$ cat src/rtl/mmio_io_responder_pkg.sv
// mmio_io_responder_pkg
// Shared constants for the memory-mapped I/O responder: the peripheral
// address map, the button index order inside btn_raw, the status-word bit
// layout, the mailbox state type and a helper that maps a button index to
// its read address.
package mmio_io_responder_pkg;

    // Peripheral address map (processor byte addresses, full 32-bit compare)
    localparam logic [31:0] ADDR_BTNC = 32'd1000;
    localparam logic [31:0] ADDR_BTNL = 32'd3000;
    localparam logic [31:0] ADDR_BTNR = 32'd4000;
    localparam logic [31:0] ADDR_BTNU = 32'd5000;
    localparam logic [31:0] ADDR_BTND = 32'd6000;
    localparam logic [31:0] ADDR_OUT  = 32'd2000;
    localparam logic [31:0] ADDR_STAT = 32'd2004;
    localparam logic [31:0] ADDR_OVR  = 32'd2008;

    // Button positions inside btn_raw = {D,U,R,L,C}
    localparam int NUM_BTN = 5;
    localparam int BTN_C   = 0;
    localparam int BTN_L   = 1;
    localparam int BTN_R   = 2;
    localparam int BTN_U   = 3;
    localparam int BTN_D   = 4;

    // Status word: bit that reports "mailbox holds unconsumed data"
    localparam int STAT_VALID_BIT = 0;

    // Overrun counter width and its saturation value
    localparam int                OVR_W   = 16;
    localparam logic [OVR_W-1:0] OVR_MAX = '1;

    // Mailbox occupancy
    typedef enum logic {
        MB_EMPTY = 1'b0,
        MB_FULL  = 1'b1
    } mb_state_e;

    // Read address of the sticky flag for button index idx
    function automatic logic [31:0] btn_addr(input int idx);
        case (idx)
            BTN_C:   return ADDR_BTNC;
            BTN_L:   return ADDR_BTNL;
            BTN_R:   return ADDR_BTNR;
            BTN_U:   return ADDR_BTNU;
            default: return ADDR_BTND;
        endcase
    endfunction

endpackage

$ cat src/rtl/mmio_io_responder_if.sv
// mmio_io_responder_if
// Processor data-memory port plus the VGA mailbox handshake.
//   address_dmem / data / wren : processor access (write when wren=1)
//   q_ram                      : RAM read data, one-cycle registered read
//   q_dmem                     : read data returned to the processor
//   to_vga / to_vga_valid      : mailbox contents and occupancy
//   vga_ack                    : VGA consumed the mailbox this cycle
// slave  = responder side, master = processor/RAM/VGA environment side.
interface mmio_io_responder_if;
    logic [31:0] address_dmem;
    logic [31:0] data;
    logic        wren;
    logic [31:0] q_ram;
    logic [31:0] q_dmem;
    logic [31:0] to_vga;
    logic        to_vga_valid;
    logic        vga_ack;

    modport slave (
        input  address_dmem, data, wren, q_ram, vga_ack,
        output q_dmem, to_vga, to_vga_valid
    );

    modport master (
        output address_dmem, data, wren, q_ram, vga_ack,
        input  q_dmem, to_vga, to_vga_valid
    );
endinterface

$ cat src/rtl/mmio_io_responder_io_debounce.sv
// mmio_io_responder_io_debounce
// One button path: 2-flop synchronizer, stability counter and press pulse.
//   clock, reset : system clock, synchronous active-high reset
//   btn_raw_i    : asynchronous raw button level
//   press_o      : high for one cycle when the debounced level is about to
//                  go 0->1 (the level register takes the new value on the
//                  same edge that ends the pulse)
module mmio_io_responder_io_debounce #(
    parameter int DB_CYCLES = 100000,
    parameter int CNT_W     = 17
) (
    input  logic clock,
    input  logic reset,
    input  logic btn_raw_i,
    output logic press_o
);

    localparam logic [CNT_W-1:0] CNT_LAST = CNT_W'(DB_CYCLES - 1);

    logic             sync1_q;
    logic             sync2_q;
    logic             level_q;
    logic             level_d;
    logic [CNT_W-1:0] cnt_q;
    logic [CNT_W-1:0] cnt_d;

    // The counter only runs while the synchronized input disagrees with the
    // debounced level; any agreeing sample restarts the stability window.
    always_comb begin
        level_d = level_q;
        cnt_d   = '0;
        if (sync2_q != level_q) begin
            if (cnt_q == CNT_LAST) begin
                level_d = ~level_q;
            end else begin
                cnt_d = cnt_q + CNT_W'(1);
            end
        end
    end

    assign press_o = level_d & ~level_q;

    always_ff @(posedge clock) begin
        if (reset) begin
            sync1_q <= 1'b0;
            sync2_q <= 1'b0;
            level_q <= 1'b0;
            cnt_q   <= '0;
        end else begin
            sync1_q <= btn_raw_i;
            sync2_q <= sync1_q;
            level_q <= level_d;
            cnt_q   <= cnt_d;
        end
    end

endmodule

$ cat src/rtl/mmio_io_responder.sv
// mmio_io_responder
// Memory-mapped I/O responder on the processor data-memory port.
//   clock, reset : system clock, synchronous active-high reset
//   btn_raw      : raw buttons {D,U,R,L,C}, asynchronous
//   bus          : processor port + VGA mailbox (see mmio_io_responder_if)
// Button addresses read debounced, sticky press flags (cleared by the read).
// ADDR_OUT writes fill a one-entry mailbox toward the VGA controller;
// ADDR_STAT/ADDR_OVR report its occupancy and overrun count. Reads of
// mapped addresses return one cycle later, aligned with the RAM latency;
// all other addresses pass q_ram through.
module mmio_io_responder
    import mmio_io_responder_pkg::*;
#(
    parameter int DB_CYCLES = 100000,
    parameter int CNT_W     = 17
) (
    input  logic               clock,
    input  logic               reset,
    input  logic [NUM_BTN-1:0] btn_raw,
    mmio_io_responder_if.slave bus
);

    logic               is_read;
    logic               wr_out;
    logic [NUM_BTN-1:0] press;
    logic [NUM_BTN-1:0] rd_hit;
    logic [NUM_BTN-1:0] flag_q;
    logic [NUM_BTN-1:0] flag_d;

    logic               sel_q;
    logic               sel_d;
    logic [31:0]        periph_q;
    logic [31:0]        periph_d;

    mb_state_e          mb_q;
    mb_state_e          mb_d;
    logic [31:0]        to_vga_q;
    logic [31:0]        to_vga_d;
    logic [OVR_W-1:0]   ovr_q;
    logic [OVR_W-1:0]   ovr_d;

    assign is_read = ~bus.wren;
    assign wr_out  = bus.wren && (bus.address_dmem == ADDR_OUT);

    // Per-button debounce and sticky flag. A press in the same cycle as a
    // clearing read leaves the flag set; the read itself sees the old value
    // because periph_q samples flag_q, not flag_d.
    for (genvar gi = 0; gi < NUM_BTN; gi++) begin : g_btn
        mmio_io_responder_io_debounce #(
            .DB_CYCLES (DB_CYCLES),
            .CNT_W     (CNT_W)
        ) u_io_debounce (
            .clock     (clock),
            .reset     (reset),
            .btn_raw_i (btn_raw[gi]),
            .press_o   (press[gi])
        );

        assign rd_hit[gi] = is_read && (bus.address_dmem == btn_addr(gi));
        assign flag_d[gi] = press[gi] | (flag_q[gi] & ~rd_hit[gi]);
    end

    // Read decode: what the processor sees one cycle after the address.
    always_comb begin
        sel_d    = 1'b0;
        periph_d = '0;
        if (is_read) begin
            for (int i = 0; i < NUM_BTN; i++) begin
                if (bus.address_dmem == btn_addr(i)) begin
                    sel_d       = 1'b1;
                    periph_d[0] = flag_q[i];
                end
            end
            if (bus.address_dmem == ADDR_STAT) begin
                sel_d                    = 1'b1;
                periph_d[STAT_VALID_BIT] = (mb_q == MB_FULL);
            end
            if (bus.address_dmem == ADDR_OVR) begin
                sel_d    = 1'b1;
                periph_d = {{(32-OVR_W){1'b0}}, ovr_q};
            end
            if (bus.address_dmem == ADDR_OUT) begin
                sel_d = 1'b1;
            end
        end
    end

    // Mailbox: a write into a full, unacknowledged mailbox overwrites the
    // data and counts an overrun; an ack in the same cycle as a write means
    // the old entry was consumed, so the new one is not an overrun.
    always_comb begin
        mb_d     = mb_q;
        to_vga_d = to_vga_q;
        ovr_d    = ovr_q;
        case (mb_q)
            MB_EMPTY: begin
                if (wr_out) begin
                    to_vga_d = bus.data;
                    mb_d     = MB_FULL;
                end
            end
            MB_FULL: begin
                if (wr_out) begin
                    to_vga_d = bus.data;
                    if (!bus.vga_ack && (ovr_q != OVR_MAX)) begin
                        ovr_d = ovr_q + 16'd1;
                    end
                end else if (bus.vga_ack) begin
                    mb_d = MB_EMPTY;
                end
            end
            default: mb_d = MB_EMPTY;
        endcase
    end

    always_ff @(posedge clock) begin
        if (reset) begin
            flag_q   <= '0;
            sel_q    <= 1'b0;
            periph_q <= '0;
            mb_q     <= MB_EMPTY;
            to_vga_q <= '0;
            ovr_q    <= '0;
        end else begin
            flag_q   <= flag_d;
            sel_q    <= sel_d;
            periph_q <= periph_d;
            mb_q     <= mb_d;
            to_vga_q <= to_vga_d;
            ovr_q    <= ovr_d;
        end
    end

    assign bus.q_dmem       = sel_q ? periph_q : bus.q_ram;
    assign bus.to_vga       = to_vga_q;
    assign bus.to_vga_valid = (mb_q == MB_FULL);

endmodule
$ cat src/flat_wrapper.sv
// flat-port wrapper written by rule: the top's interface ports become plain ports
module mmio_io_responder_flat import mmio_io_responder_pkg::*;
#(
    parameter int DB_CYCLES = 100000,
    parameter int CNT_W     = 17
)
  (clock, reset, btn_raw, bus_address_dmem, bus_data, bus_wren, bus_q_ram, bus_vga_ack, bus_q_dmem, bus_to_vga, bus_to_vga_valid);
  mmio_io_responder_if bus_i ();
  input  logic clock;
  input  logic reset;
  input  logic [NUM_BTN-1:0] btn_raw;
  input wire logic [$bits(bus_i.address_dmem)-1:0] bus_address_dmem;
  input wire logic [$bits(bus_i.data)-1:0] bus_data;
  input wire logic [$bits(bus_i.wren)-1:0] bus_wren;
  input wire logic [$bits(bus_i.q_ram)-1:0] bus_q_ram;
  input wire logic [$bits(bus_i.vga_ack)-1:0] bus_vga_ack;
  output wire logic [$bits(bus_i.q_dmem)-1:0] bus_q_dmem;
  output wire logic [$bits(bus_i.to_vga)-1:0] bus_to_vga;
  output wire logic [$bits(bus_i.to_vga_valid)-1:0] bus_to_vga_valid;
  assign bus_i.address_dmem = bus_address_dmem;
  assign bus_i.data = bus_data;
  assign bus_i.wren = bus_wren;
  assign bus_i.q_ram = bus_q_ram;
  assign bus_i.vga_ack = bus_vga_ack;
  assign bus_q_dmem = bus_i.q_dmem;
  assign bus_to_vga = bus_i.to_vga;
  assign bus_to_vga_valid = bus_i.to_vga_valid;
  mmio_io_responder #(.DB_CYCLES(DB_CYCLES), .CNT_W(CNT_W)) u_core (.clock(clock), .reset(reset), .btn_raw(btn_raw), .bus(bus_i));
endmodule
$ cat config.mk
export PLATFORM = ihp-sg13g2
export DESIGN_NAME = mmio_io_responder_flat
export DESIGN_NICKNAME = d
export VERILOG_FILES = /design/src/rtl/mmio_io_responder_pkg.sv /design/src/rtl/mmio_io_responder_if.sv /design/src/rtl/mmio_io_responder_io_debounce.sv /design/src/rtl/mmio_io_responder.sv /design/src/flat_wrapper.sv
export SDC_FILE = /design/constraint.sdc
export NUM_CORES = 1
export LEC_CHECK = 0
export BUFFER_PORTS_ARGS = -buffer_cell sg13g2_buf_2
export CORE_MARGIN = 20
export CORE_UTILIZATION = 56
export CTS_BUF_LIST = sg13g2_buf_4 sg13g2_buf_8 sg13g2_buf_16
export CTS_CLUSTER_SIZE = 5
export DETAILED_ROUTE_END_ITERATION = 10
export PLACE_DENSITY = 0.87
export SLEW_MARGIN = 10
export SYNTH_ARGS = -nofsm -noshare
export SYNTH_HDL_FRONTEND = slang
export SYNTH_SLANG_ARGS = --single-unit
$ cat constraint.sdc
create_clock -name clock -period 1.9 [get_ports clock]
set_input_delay 0.095 -clock clock [delete_from_list [all_inputs] [get_ports clock]]
set_output_delay 0.095 -clock clock [all_outputs]
set_load 0.01 [all_outputs]
* Yosys cells after proc, flatten, opt, wreduce, memory -nomap -nowiden *
Cells that the tools add are included.

storage, ports and cells
  register bits after elaboration = 187
  output and inout bits = 65

cells by class
  add/subtract/negate cells = 6
  equal/unequal tests = 19
  mux-type cells = 31
  bitwise gates (word level) = 33
  reduce and logical (&&, ||, !) cells = 16

operators by type and width
  kind                                                                      number
  32-bit by 11-bit equality test with 1-bit output (second input constant)  3
  17-bit by 1-bit adder with 17-bit output (second input constant)          5
  17-bit equality test (second input constant)                              5
  32-bit by 12-bit equality test with 1-bit output (second input constant)  2
  32-bit by 13-bit equality test with 1-bit output (second input constant)  2
  32-bit 2-to-1 mux                                                         2
  32-bit by 10-bit equality test with 1-bit output (second input constant)  1
  1-bit 2-to-1 mux                                                          28
  1-bit NOT                                                                 18
  3-bit OR reduction                                                        6
  16-bit by 1-bit adder with 16-bit output (second input constant)          1
  16-bit != test (second input constant)                                    1
  1-bit AND                                                                 10
  1-bit logical AND                                                         7
  1-bit != test                                                             5
  1-bit OR                                                                  5
  3-bit AND reduction                                                       1
  1-bit case mux with 2 select lines                                        1
  2-bit OR reduction                                                        1
  1-bit logical NOT                                                         1

* Logic depth before layout (Yosys ltp) *
Gate-level depths: netlist of the first run.

  word-level depth = 9
  depth in mapped cells = 9
  depth with buffers taken out = 6

* Modules after synthesis *
Synthesis of the first run repeated with hierarchy kept, for this count alone.

second synthesis, totals
  cells, all modules = 947
  area, all modules = 16311.4 um^2

modules (own cells, without submodules)
  module                         instances  cells an instance  area each (um^2)  seq. area each (um^2)
  mmio_io_responder_io_debounce  5          107                1896.0            979.8
  mmio_io_responder              1          412                6831.2            3478.2

* Worst setup path after synthesis of the first run *
OpenSTA, ideal clock, no wires.

  kind = register to register
  from = register u_core.g_btn[3].u_io_debounce.cnt_q[0]
  to = register u_core.g_btn[3].u_io_debounce.cnt_q[16]
  library setup time = 0.123 ns
  arrival = 1.216 ns
  path slack = 0.560 ns
  cell stages (with the launch flop) = 7
  buffers on the path = 0
  cells stage by stage = dfrbpq_1 and4_1 nand4_1 nor4_1 nand4_1 xor2_1 nor2_1

on the way
  word-level cells in the longest chain between the ends = 2
  elaborated cells on any way between the ends = 3
  classes of those cells = add/sub (1); eq/ne (1); reduce/logical (1)

RTL lines
  element                                                                           RTL line                             source
  from (decl)                                                                       mmio_io_responder_io_debounce.sv:24  logic [CNT_W-1:0] cnt_q;
  from (signal assigned)                                                            mmio_io_responder_io_debounce.sv:53  cnt_q <= cnt_d;
  branches (longest 2 deep; another with 17-bit by 1-bit adder with 17-bit output)  n/a

Several ways; the timed one is not identified.
A chain may end at the register's enable or synchronous reset.

* Worst setup path after layout of the first run *
Ends and elaborated chain as after synthesis.

==> impl_metrics.toml, run 1 <==
[global_routing]
grt_first_pass_wirelength_um = 48220
grt_pass1_vias = 7177
track_usage_pct = 10.03
grt_max_degree = 17
grt_overflow = 0
grt_antenna_before_repair = 0

[synthesis]
post-synth-top-count-cell = "dfrbpq_1"
synth-seq-cells = 171
ys_top_cells_by_count = "dfrbpq_1, nor2_1, nand2_1"
syn_area_um2 = 15070
synth_area_per_cell_um2 = 17.52
synth_top_cell_by_area = "dfrbpq_1"
synth-seq-area-share_pct = 55.60
synth_area_leaders = "dfrbpq_1, nor2_1, xor2_1"
yosysUniqueCellTypes = 31
synth_warnings = 1
yosysTopAreaCellShare_pct = 55.60
ys.flop_type = "dfrbpq_1"
netlist_instances = 860

[sta]
fin_ws_ps = 283.3
final-hold-violation-count = 0
drv_slew = 0
hold_slack_ps = 25.72
fmaxAchievable_ghz = 0.6185
finalClockSkew_ps = 9.573
drv_fanout = 1
setup_viol = 0
rsz0062_at_grt = "no"
setup_tns_ps = 0
finalCriticalPeriod_ps = 1617
relSlewSlack_pct = 84.82
tightest_slew_ps = 380.6
layout_worst_path_cycle_share_pct = 85.09

[finish]
fin_nets = 1390
final_layout_size_suffix_gt1_share_pct = 17.62
final_cells = 1294
num_antenna_cells = 0
syn2layout_area_growth_pct = 32.60

[clocking]
cts_tree = "done"
cts-htree-levels = 5
root_buffer = "buf_8"
insertion_delay_ps = 370
cts_setup_buffers = 0
cts_resized = 0
cts_buffer_depth = 3
numCtsBuffers = 49
hold_buffers = 39
clock-sinks = 171
clk_pin_slew_ps = 30

[placement]
place_congestion = 0.5821
hpwl_um = 21350
io_buffer_count = 169
place_inst = 1195
dp_slack_ps = 168.9

[floorplanning]
floorplan.core_area_um2 = 25990
start_util_pct = 57.98
num_io_pins = 170
die_area_um2 = 41630
die_w_um = 204.0
n_tap_cell = 0
die_y_um = 204.0
rows = 42

[route]
wl_metal4_um = 2434
vias = 7251
drt_iter0_markers = 443
wire_per_inst_um = 24.45
wl_metal3_um = 11930
via_per_inst = 5.604
routed_wl_um = 31640
route.detailed.drc = 0
routed.top_layer = "Metal5"
drtPass1Iterations = 5
final_antenna_net_count = 0
wl_metal2_um = 17270

[critical_path]
worstPathCellList = "and4_1 > nand4_1 > nor4_1 > nand4_1 > xor2_1 > nor2_1"
crit_buf_inv = 0
critical_path_arrival_ps = 1860
critPathMaxStageDelay_ps = 370
start_kind = "flip-flop"
path_class = "flip-flop to flip-flop"
cp_max_fo = 5
cpMostUsedCell = "nand4_1"
crit_required_ps = 2140
critical-path-slowest-cell = "nor4_1"
cp_top_family = "simple AND/OR/NAND/NOR gates"
endpoint_kind = "flip-flop"

[run]
cap_violations = 0

[pwr]
p_leak_nw = 516.3
pwr-share-comb_pct = 3.2
power_frac_seq_pct = 54.9
p_sw_mw = 1.364
switching_share_pct = 15.31
vdd_drop_max_uv = 4965
pwr_density_cell_nw_per_um2 = 446.1
intPower_mw = 7.547
clockPowerShare_pct = 41.9

[outcome]
violations = "fanout limit"
status = "complete, but fails checks"

[min_path]
hp-class = "input pin to flip-flop"
==> cell usage in the layout (no fill, tap or decap), types with 4 or more instances in the layout <==
cell type,instances
nand2b_1,8
nor3_1,20
xor2_1,57
a21oi_1,44
buf_1,42
buf_8,33
nor2b_1,34
nand3_1,36
inv_1,34
buf_2,171
and3_1,4
nor4_1,15
xnor2_1,40
nor2_1,114
dfrbpq_1,171
dlygate4sd3_1,39
mux2_1,18
and4_1,13
nand4_1,34
nand2_1,111
nor4_2,6
o21ai_1,12
and2_1,38
tiehi,171
buf_16,16
==> metrics by stage <==
step	util (%)	cell area [um2]	total power, mW
final	76.88	19980	8.912
after global routing	76.88	19980	9.125
after CTS	76.88	19980	8.872
after detailed placement	68.41	17780	5.156
after global placement	68.41	17780	5.152
after floorplan	-	16300	5.038
==> area by class of cell <==
class                      instances  area, um2
sequential                       171       8377
multi-input combinational        617       6178
fill                            1029       6007
timing repair buffer             252       2493
clock buffer                      49       1504
tie                              171       1241
inverter                          23      125.2
clock inverter                    11      59.88
==> cell families (layout without fill, tap and decap cells) <==
family / Yosys count / in the layout / synth area share, %
mux: 18 / 18 / 2.168
other cells: 1 / 171 / 0.04817
xor+xnor: 97 / 97 / 9.345
simple gates: 443 / 443 / 25.88
flops: 171 / 171 / 55.60
buf+inv: 71 / 335 / 3.348
compound gates: 59 / 59 / 3.612
==> worst paths after layout <==
check / from / end / slack (ps) / depth (start not counted)
max: u_core.g_btn[3].u_io_debounce.cnt_q[0] / u_core.g_btn[3].u_io_debounce.cnt_q[16] / 280 / 6
min: bus_wren / u_core.flag_q[4] / 30 / 3
min reg2reg: u_core.g_btn[3].u_io_debounce.sync1_q / u_core.g_btn[3].u_io_debounce.sync2_q / 260 / 1
max reg2reg: u_core.g_btn[3].u_io_debounce.cnt_q[0] / u_core.g_btn[3].u_io_debounce.cnt_q[16] / 280 / 6
==> worst register-to-register path: stages, from the launching register on <==
cell,delay [ps]
dfrbpq_1,220
and4_1,220
nand4_1,270
nor4_1,370
nand4_1,210
xor2_1,130
nor2_1,70
==> state kept, by name, summed over array words and instances, names as in the netlist <==
name	flops
u_core.bus.to_vga	32
u_core.bus.to_vga_valid	1
u_core.flag_q	5
u_core.g_btn.u_io_debounce.cnt_q	85
u_core.g_btn.u_io_debounce.level_q	5
u_core.g_btn.u_io_debounce.sync1_q	5
u_core.g_btn.u_io_debounce.sync2_q	5
u_core.ovr_q	16
u_core.periph_q	16
u_core.sel_q	1
==> per-layer routing <==
| layer | up-vias | global-route usage [%] |
|---|---|---|
| Metal1 | 3682 | - |
| Metal2 | 3256 | 27.47 |
| Metal3 | 311 | 13.29 |
| Metal4 | 2 | 1.154 |
| Metal5 | - | 0 |
==> power by group through the flow <==
stage	Clock [mW]	Combinational, mW	Sequential [mW]
after floorplan	0	0.104	4.93
after global placement	0	0.216	4.94
after detailed placement	0	0.220	4.94
after CTS	3.71	0.273	4.89
after global routing	3.92	0.313	4.89
final	3.73	0.288	4.89
No activity file was read; power rests on OpenSTA's default activity.
==> inputs of run 2 (changes only) <==
--- a/config.mk
+++ b/config.mk
@@ -5,6 +5,7 @@
 export SDC_FILE = /design/constraint.sdc
 export NUM_CORES = 1
 export LEC_CHECK = 0
+export ABC_AREA = 1
 export BUFFER_PORTS_ARGS = -buffer_cell sg13g2_buf_2
 export CORE_MARGIN = 20
 export CORE_UTILIZATION = 56
==> run 2 against run 1 <==
Net effect: the run still ends with fanout limit unresolved; sequential share of layout area decreased by 0.14 points; non-clock buffer count down 2; maximum frequency shrank 8.2%; critical path type unchanged; largest power group unchanged.
==> impl_metrics.toml, run 2 <==
[outcome]
status = "complete, but fails checks"
violations = "fanout limit"

[floorplanning]
num_io_pins = 170
die_y_um = 203.9
die_w_um = 203.9
start_util_pct = 57.87
die_area_um2 = 41560
rows = 42
floorplan.core_area_um2 = 25990
n_tap_cell = 0

[synthesis]
netlist_instances = 951
yosysTopAreaCellShare_pct = 55.71
post-synth-top-count-cell = "dfrbpq_1"
synth-seq-area-share_pct = 55.71
synth_warnings = 1
synth_area_leaders = "dfrbpq_1, nor2_1, nor3_1"
synth_area_per_cell_um2 = 15.81
synth_top_cell_by_area = "dfrbpq_1"
ys_top_cells_by_count = "dfrbpq_1, nor2_1, inv_1"
syn_area_um2 = 15040
synth-seq-cells = 171
ys.flop_type = "dfrbpq_1"
yosysUniqueCellTypes = 32

[sta]
drv_fanout = 1
setup_tns_ps = 0
layout_worst_path_cycle_share_pct = 92.73
finalClockSkew_ps = 5.720
drv_slew = 0
final-hold-violation-count = 0
tightest_slew_ps = 416.7
rsz0062_at_grt = "no"
finalCriticalPeriod_ps = 1762
fmaxAchievable_ghz = 0.5676
fin_ws_ps = 138.1
setup_viol = 0
relSlewSlack_pct = 83.38

[route]
drt_iter0_markers = 425
drtPass1Iterations = 4
wl_metal4_um = 1701
route.detailed.drc = 0
wl_metal3_um = 11180
vias = 7551
via_per_inst = 5.397
routed.top_layer = "Metal5"
wl_metal2_um = 17700
routed_wl_um = 30580
wire_per_inst_um = 21.86
final_antenna_net_count = 0

[finish]
largest_reg_flops = 85
regMostFlops = "u_core.g_btn.u_io_debounce.cnt_q"
num_antenna_cells = 0
fin_nets = 1495
final_layout_size_suffix_gt1_share_pct = 20.09
final_cell_mix = "dfrbpq_1, tiehi, buf_2"
syn2layout_area_growth_pct = 33.30

[clocking]
numCtsBuffers = 49
root_buffer = "buf_8"
cts_buffer_depth = 3
insertion_delay_ps = 370
clock-sinks = 171
clk_pin_slew_ps = 30
cts-htree-levels = 5
cts_tree = "done"

[global_routing]
grt_first_pass_wirelength_um = 48030
grt_pass1_vias = 7266
grt_max_degree = 17
grt_overflow = 0
track_usage_pct = 9.806
grt_antenna_before_repair = 0

[pwr]
power_frac_seq_pct = 55.0
p_leak_nw = 512.8
pwr-share-comb_pct = 3.3
intPower_mw = 7.550
switching_share_pct = 15.06
p_sw_mw = 1.338
pwr_density_cell_nw_per_um2 = 443.4
clockPowerShare_pct = 41.7
p_total_mw = 8.888
vdd_drop_max_uv = 5205

[min_path]
hp-class = "input pin to flip-flop"

[placement]
place_congestion = 0.5928
io_buffer_count = 169
dp_slack_ps = 134.8
hpwl_um = 21980

[critical_path]
start_kind = "flip-flop"
critical_path_arrival_ps = 2000
cp_max_fo = 6
endpoint_kind = "flip-flop"
crit_required_ps = 2140
path_class = "flip-flop to flip-flop"

[run]
cap_violations = 0
[run 2: changes by cell type in the layout (fill, tap and decap cells not counted), sizes merged, moves of 24 or more]
cell,previous run,this run
nor2b,34,58
inv,34,150
o21ai,12,43
and2,38,5
nor3,21,103
xor2,57,2
xnor2,40,9
nor2,114,151
[run 2: power by group through the flow]
stage	clock, mW	combinational [mW]	sequential, mW
2_1_floorplan	0	0.110	4.93
3_3_place_gp	0	0.224	4.93
3_5_place_dp	0	0.228	4.93
4_1_cts	3.70	0.280	4.89
5_1_grt	3.89	0.321	4.89
6_report	3.70	0.293	4.89
[run 2: worst paths after layout]
check	from	end	slack, ps	depth (start not counted)
max reg2reg	u_core.ovr_q[0]	u_core.ovr_q[6]	140	12
min	bus_wren	u_core.flag_q[4]	20	3
max	u_core.ovr_q[0]	u_core.ovr_q[6]	140	12
min reg2reg	u_core.g_btn[0].u_io_debounce.sync1_q	u_core.g_btn[0].u_io_debounce.sync2_q	260	1
[run 2: critical path, stage by stage (launching register included)]
cell and delay [ps]:
dfrbpq_1 240, nand2_2 100, nor3_2 110, nand4_1 190
nor3_2 120, nand4_1 180, nor3_2 170, nand3_1 120
buf_4 100, buf_2 100, nand2_1 60, nand2_1 60
a21oi_1 70
[run 2: per-stage QoR]
| step | hold slack, ps | util [%] | area, um2 | cells |
|---|---|---|---|---|
| after global routing | 25.50 | 77.14 | 20050 | 1399 |
| after global placement | 248.3 | 68.68 | 17850 | 1300 |
| after detailed placement | 250.2 | 68.68 | 17850 | 1300 |
| after CTS | 10.02 | 77.08 | 20030 | 1398 |
| final | 20.58 | 77.14 | 20050 | 1399 |
| after floorplan | 185.1 | - | 16270 | 1121 |
[run 2: per-layer routing]
layer / track usage [%] / vias up
Metal5: 0 / -
Metal4: 0.4447 / 2
Metal3: 12.73 / 271
Metal2: 27.87 / 3355
Metal1: - / 3923
[run 2: layout make-up]
class / count / area, um2
inverter: 139 / 763.9
clock buffer: 49 / 1504
tie: 171 / 1241
fill: 1059 / 5940
sequential: 171 / 8377
timing repair buffer: 250 / 2475
multi-input combinational: 608 / 5625
clock inverter: 11 / 59.88
[run 2: logic make-up after synthesis]
group,Yosys count,share of synthesized area (%)
buffers and inverters,171,6.841
flip-flops,171,55.71
other,1,0.04826
XOR/XNOR,11,1.062
AND/OR/NAND/NOR,482,28.39
multiplexers,16,1.931
AO/OA/AOI/OAI,99,6.021
[run 2: timing repair]
action                                  CTS  global route
setup buffers                             0             1
endpoints found under the setup margin    0             5
hold buffers                             38             0
resized for setup                         0             0
hold endpoints to repair                 38             0
==> inputs of run 3 (changes only) <==
--- a/config.mk
+++ b/config.mk
@@ -5,7 +5,6 @@
 export SDC_FILE = /design/constraint.sdc
 export NUM_CORES = 1
 export LEC_CHECK = 0
-export ABC_AREA = 1
 export BUFFER_PORTS_ARGS = -buffer_cell sg13g2_buf_2
 export CORE_MARGIN = 20
 export CORE_UTILIZATION = 56
==> constraint.sdc (replaced) <==
create_clock -name clock -period 1.98 [get_ports clock]
set_input_delay 0.099 -clock clock [delete_from_list [all_inputs] [get_ports clock]]
set_output_delay 0.099 -clock clock [all_outputs]
set_load 0.01 [all_outputs]
==> run 3 against run 2 <==
Net effect: the run still ends with fanout limit unresolved; sequential power fell by 4%; setup slack improved by 81 ps; clock skew rose by 1.4 ps; clock-buffer cell count did not move; die area rose by 0.15%; global-route usage rose by 0.44 points; flip-flop and latch count did not move; sequential share of layout area rose by 0.13 points; maximum frequency barely moved; clock power fell by 4%; via count fell by 3.7%; critical path type unchanged.
==> impl_metrics.toml, run 3 (synthesis gave the netlist of run 1 again) <==
[clocking]
insertion_delay_ps = 370
cts-htree-levels = 5
numCtsBuffers = 49
clock-sinks = 171
cts_setup_buffers = 0
clk_pin_slew_ps = 30
cts_resized = 0
root_buffer = "buf_8"
cts_tree = "done"
cts_buffer_depth = 3

[pwr]
vdd_drop_max_uv = 4536
pwr_density_cell_nw_per_um2 = 427.4
pwr-share-comb_pct = 3.3
p_sw_mw = 1.298
p_leak_nw = 515.9
clockPowerShare_pct = 41.8
switching_share_pct = 15.20
intPower_mw = 7.243
power_frac_seq_pct = 55.0

[critical_path]
rrSetupSlack_ps = 220
path_class = "flip-flop to flip-flop"
regToRegEndpoint = "u_core.g_btn[3].u_io_debounce.cnt_q[16]"
crit_path_end = "u_core.g_btn[3].u_io_debounce.cnt_q[16]"
startpoint = "u_core.g_btn[3].u_io_debounce.cnt_q[0]"
cp_max_fo = 5
crit-reg2reg-launch = "u_core.g_btn[3].u_io_debounce.cnt_q[0]"
endpoint_kind = "flip-flop"
start_kind = "flip-flop"
critical_path_arrival_ps = 2010
reg2reg_depth = 6
crit_required_ps = 2230

[sta]
finalCriticalPeriod_ps = 1761
rsz0062_at_grt = "no"
layout_worst_path_cycle_share_pct = 88.96
drv_slew = 0
drv_fanout = 1
relSlewSlack_pct = 81.86
setup_viol = 0
fmaxAchievable_ghz = 0.5677
setup_tns_ps = 0
final-hold-violation-count = 0
finalClockSkew_ps = 7.167
tightest_slew_ps = 454.9

[finish]
num-fill-cells = 1021
largest_reg_flops = 85
final_layout_size_suffix_gt1_share_pct = 17.45
regMostFlops = "u_core.g_btn.u_io_debounce.cnt_q"
fin_nets = 1391
multi_input_area_um2 = 6178
seqCellArea_um2 = 8377
num_antenna_cells = 0
final_cell_mix = "dfrbpq_1, tiehi, buf_2"
syn2layout_area_growth_pct = 32.62
post-route-util_pct = 76.90

[floorplanning]
floorplan.core_area_um2 = 25990
num_io_pins = 170
die_area_um2 = 41630
start_util_pct = 57.98
die_y_um = 204.0
die_w_um = 204.0
n_tap_cell = 0
rows = 42

[route]
vias = 7275
routed.top_layer = "Metal5"
wl_metal3_um = 11980
wl_metal4_um = 3086
final_antenna_net_count = 0
routed_wl_um = 32180
route.detailed.drc = 0
drtPass1Iterations = 5
wire_per_inst_um = 24.85
via_per_inst = 5.618
drt_iter0_markers = 543
wl_metal2_um = 17070

[min_path]
hp-start = "bus_wren"
holdPathStages = 3
hp-class = "input pin to flip-flop"

[global_routing]
grt_first_pass_wirelength_um = 48880
track_usage_pct = 10.24
grt_pass1_vias = 7196
grt_max_degree = 17
grt_overflow = 0
grt_antenna_before_repair = 0

[run]
cap_violations = 0

[outcome]
violations = "fanout limit"
status = "complete, but fails checks"

[placement]
place_congestion = 0.5939
hpwl_um = 21310
io_buffer_count = 169
[run 3: cell count changes in the layout (fill, tap and decap cells not counted), sizes merged, moves of 8 or more]
cell and delta:
and4 +11, nand4 +15, and2 +33, nor3 -82, nor2b -24, xnor2 +31, nand2 +19, o21ai -31
a21oi -10, nand3 +8, xor2 +55, nor2 -37, inv -116
[run 3: final cells by class]
class / count / area share, %
clock buffer: 49 / 7.527
clock inverter: 11 / 0.2996
inverter: 23 / 0.6265
multi-input combinational: 617 / 30.92
sequential: 171 / 41.92
tie: 171 / 6.211
timing repair buffer: 253 / 12.49
[run 3: power groups by stage]
stage               Clock [mW]  Combinational (mW)  Sequential (mW)
global route              3.75               0.304             4.69
CTS                       3.56               0.263             4.70
detailed placement           0               0.212             4.74
global placement             0               0.207             4.74
finish                    3.57               0.280             4.70
floorplan                    0              0.0997             4.73
[run 3: worst min path at each step]
stage / to / slack (ps)
final: u_core.flag_q[4] / 50
after global routing: u_core.flag_q[4] / 30
after CTS: u_core.periph_q[13] / 30
after detailed placement: u_core.g_btn[1].u_io_debounce.sync2_q / 250
after global placement: u_core.g_btn[3].u_io_debounce.sync2_q / 250
after floorplan: u_core.g_btn[0].u_io_debounce.sync1_q / 190
[run 3: worst max-delay path, cell delays in order, from the launching register on]
cell and delay (ps):
dfrbpq_1 220, and4_1 220, nand4_1 310, nor4_1 450, nand4_1 230, xor2_1 150
nor2_1 60
[run 3: what timing repair did]
item	in CTS	in global routing
hold buffers	39	0
setup endpoints to repair	0	0
hold endpoints to repair	43	0
[run 3: per-stage QoR]
stage	total power, mW	hold slack [ps]	std cells	area [um2]	worst slack [ps]
floorplan	4.834	189.1	1030	16300	640.1
global placement	4.943	247.9	1196	17780	338.2
detailed placement	4.948	251.0	1196	17780	185.2
CTS	8.516	26.45	1295	19980	319.8
global route	8.744	32.57	1295	19980	185.7
finish	8.541	47.00	1295	19980	218.6
[run 3: metal layers]
metal,vias to the layer above,GRT usage (%)
Metal2,3243,27.59
Metal5,-,0
Metal1,3688,-
Metal4,12,2.065
Metal3,332,13.24
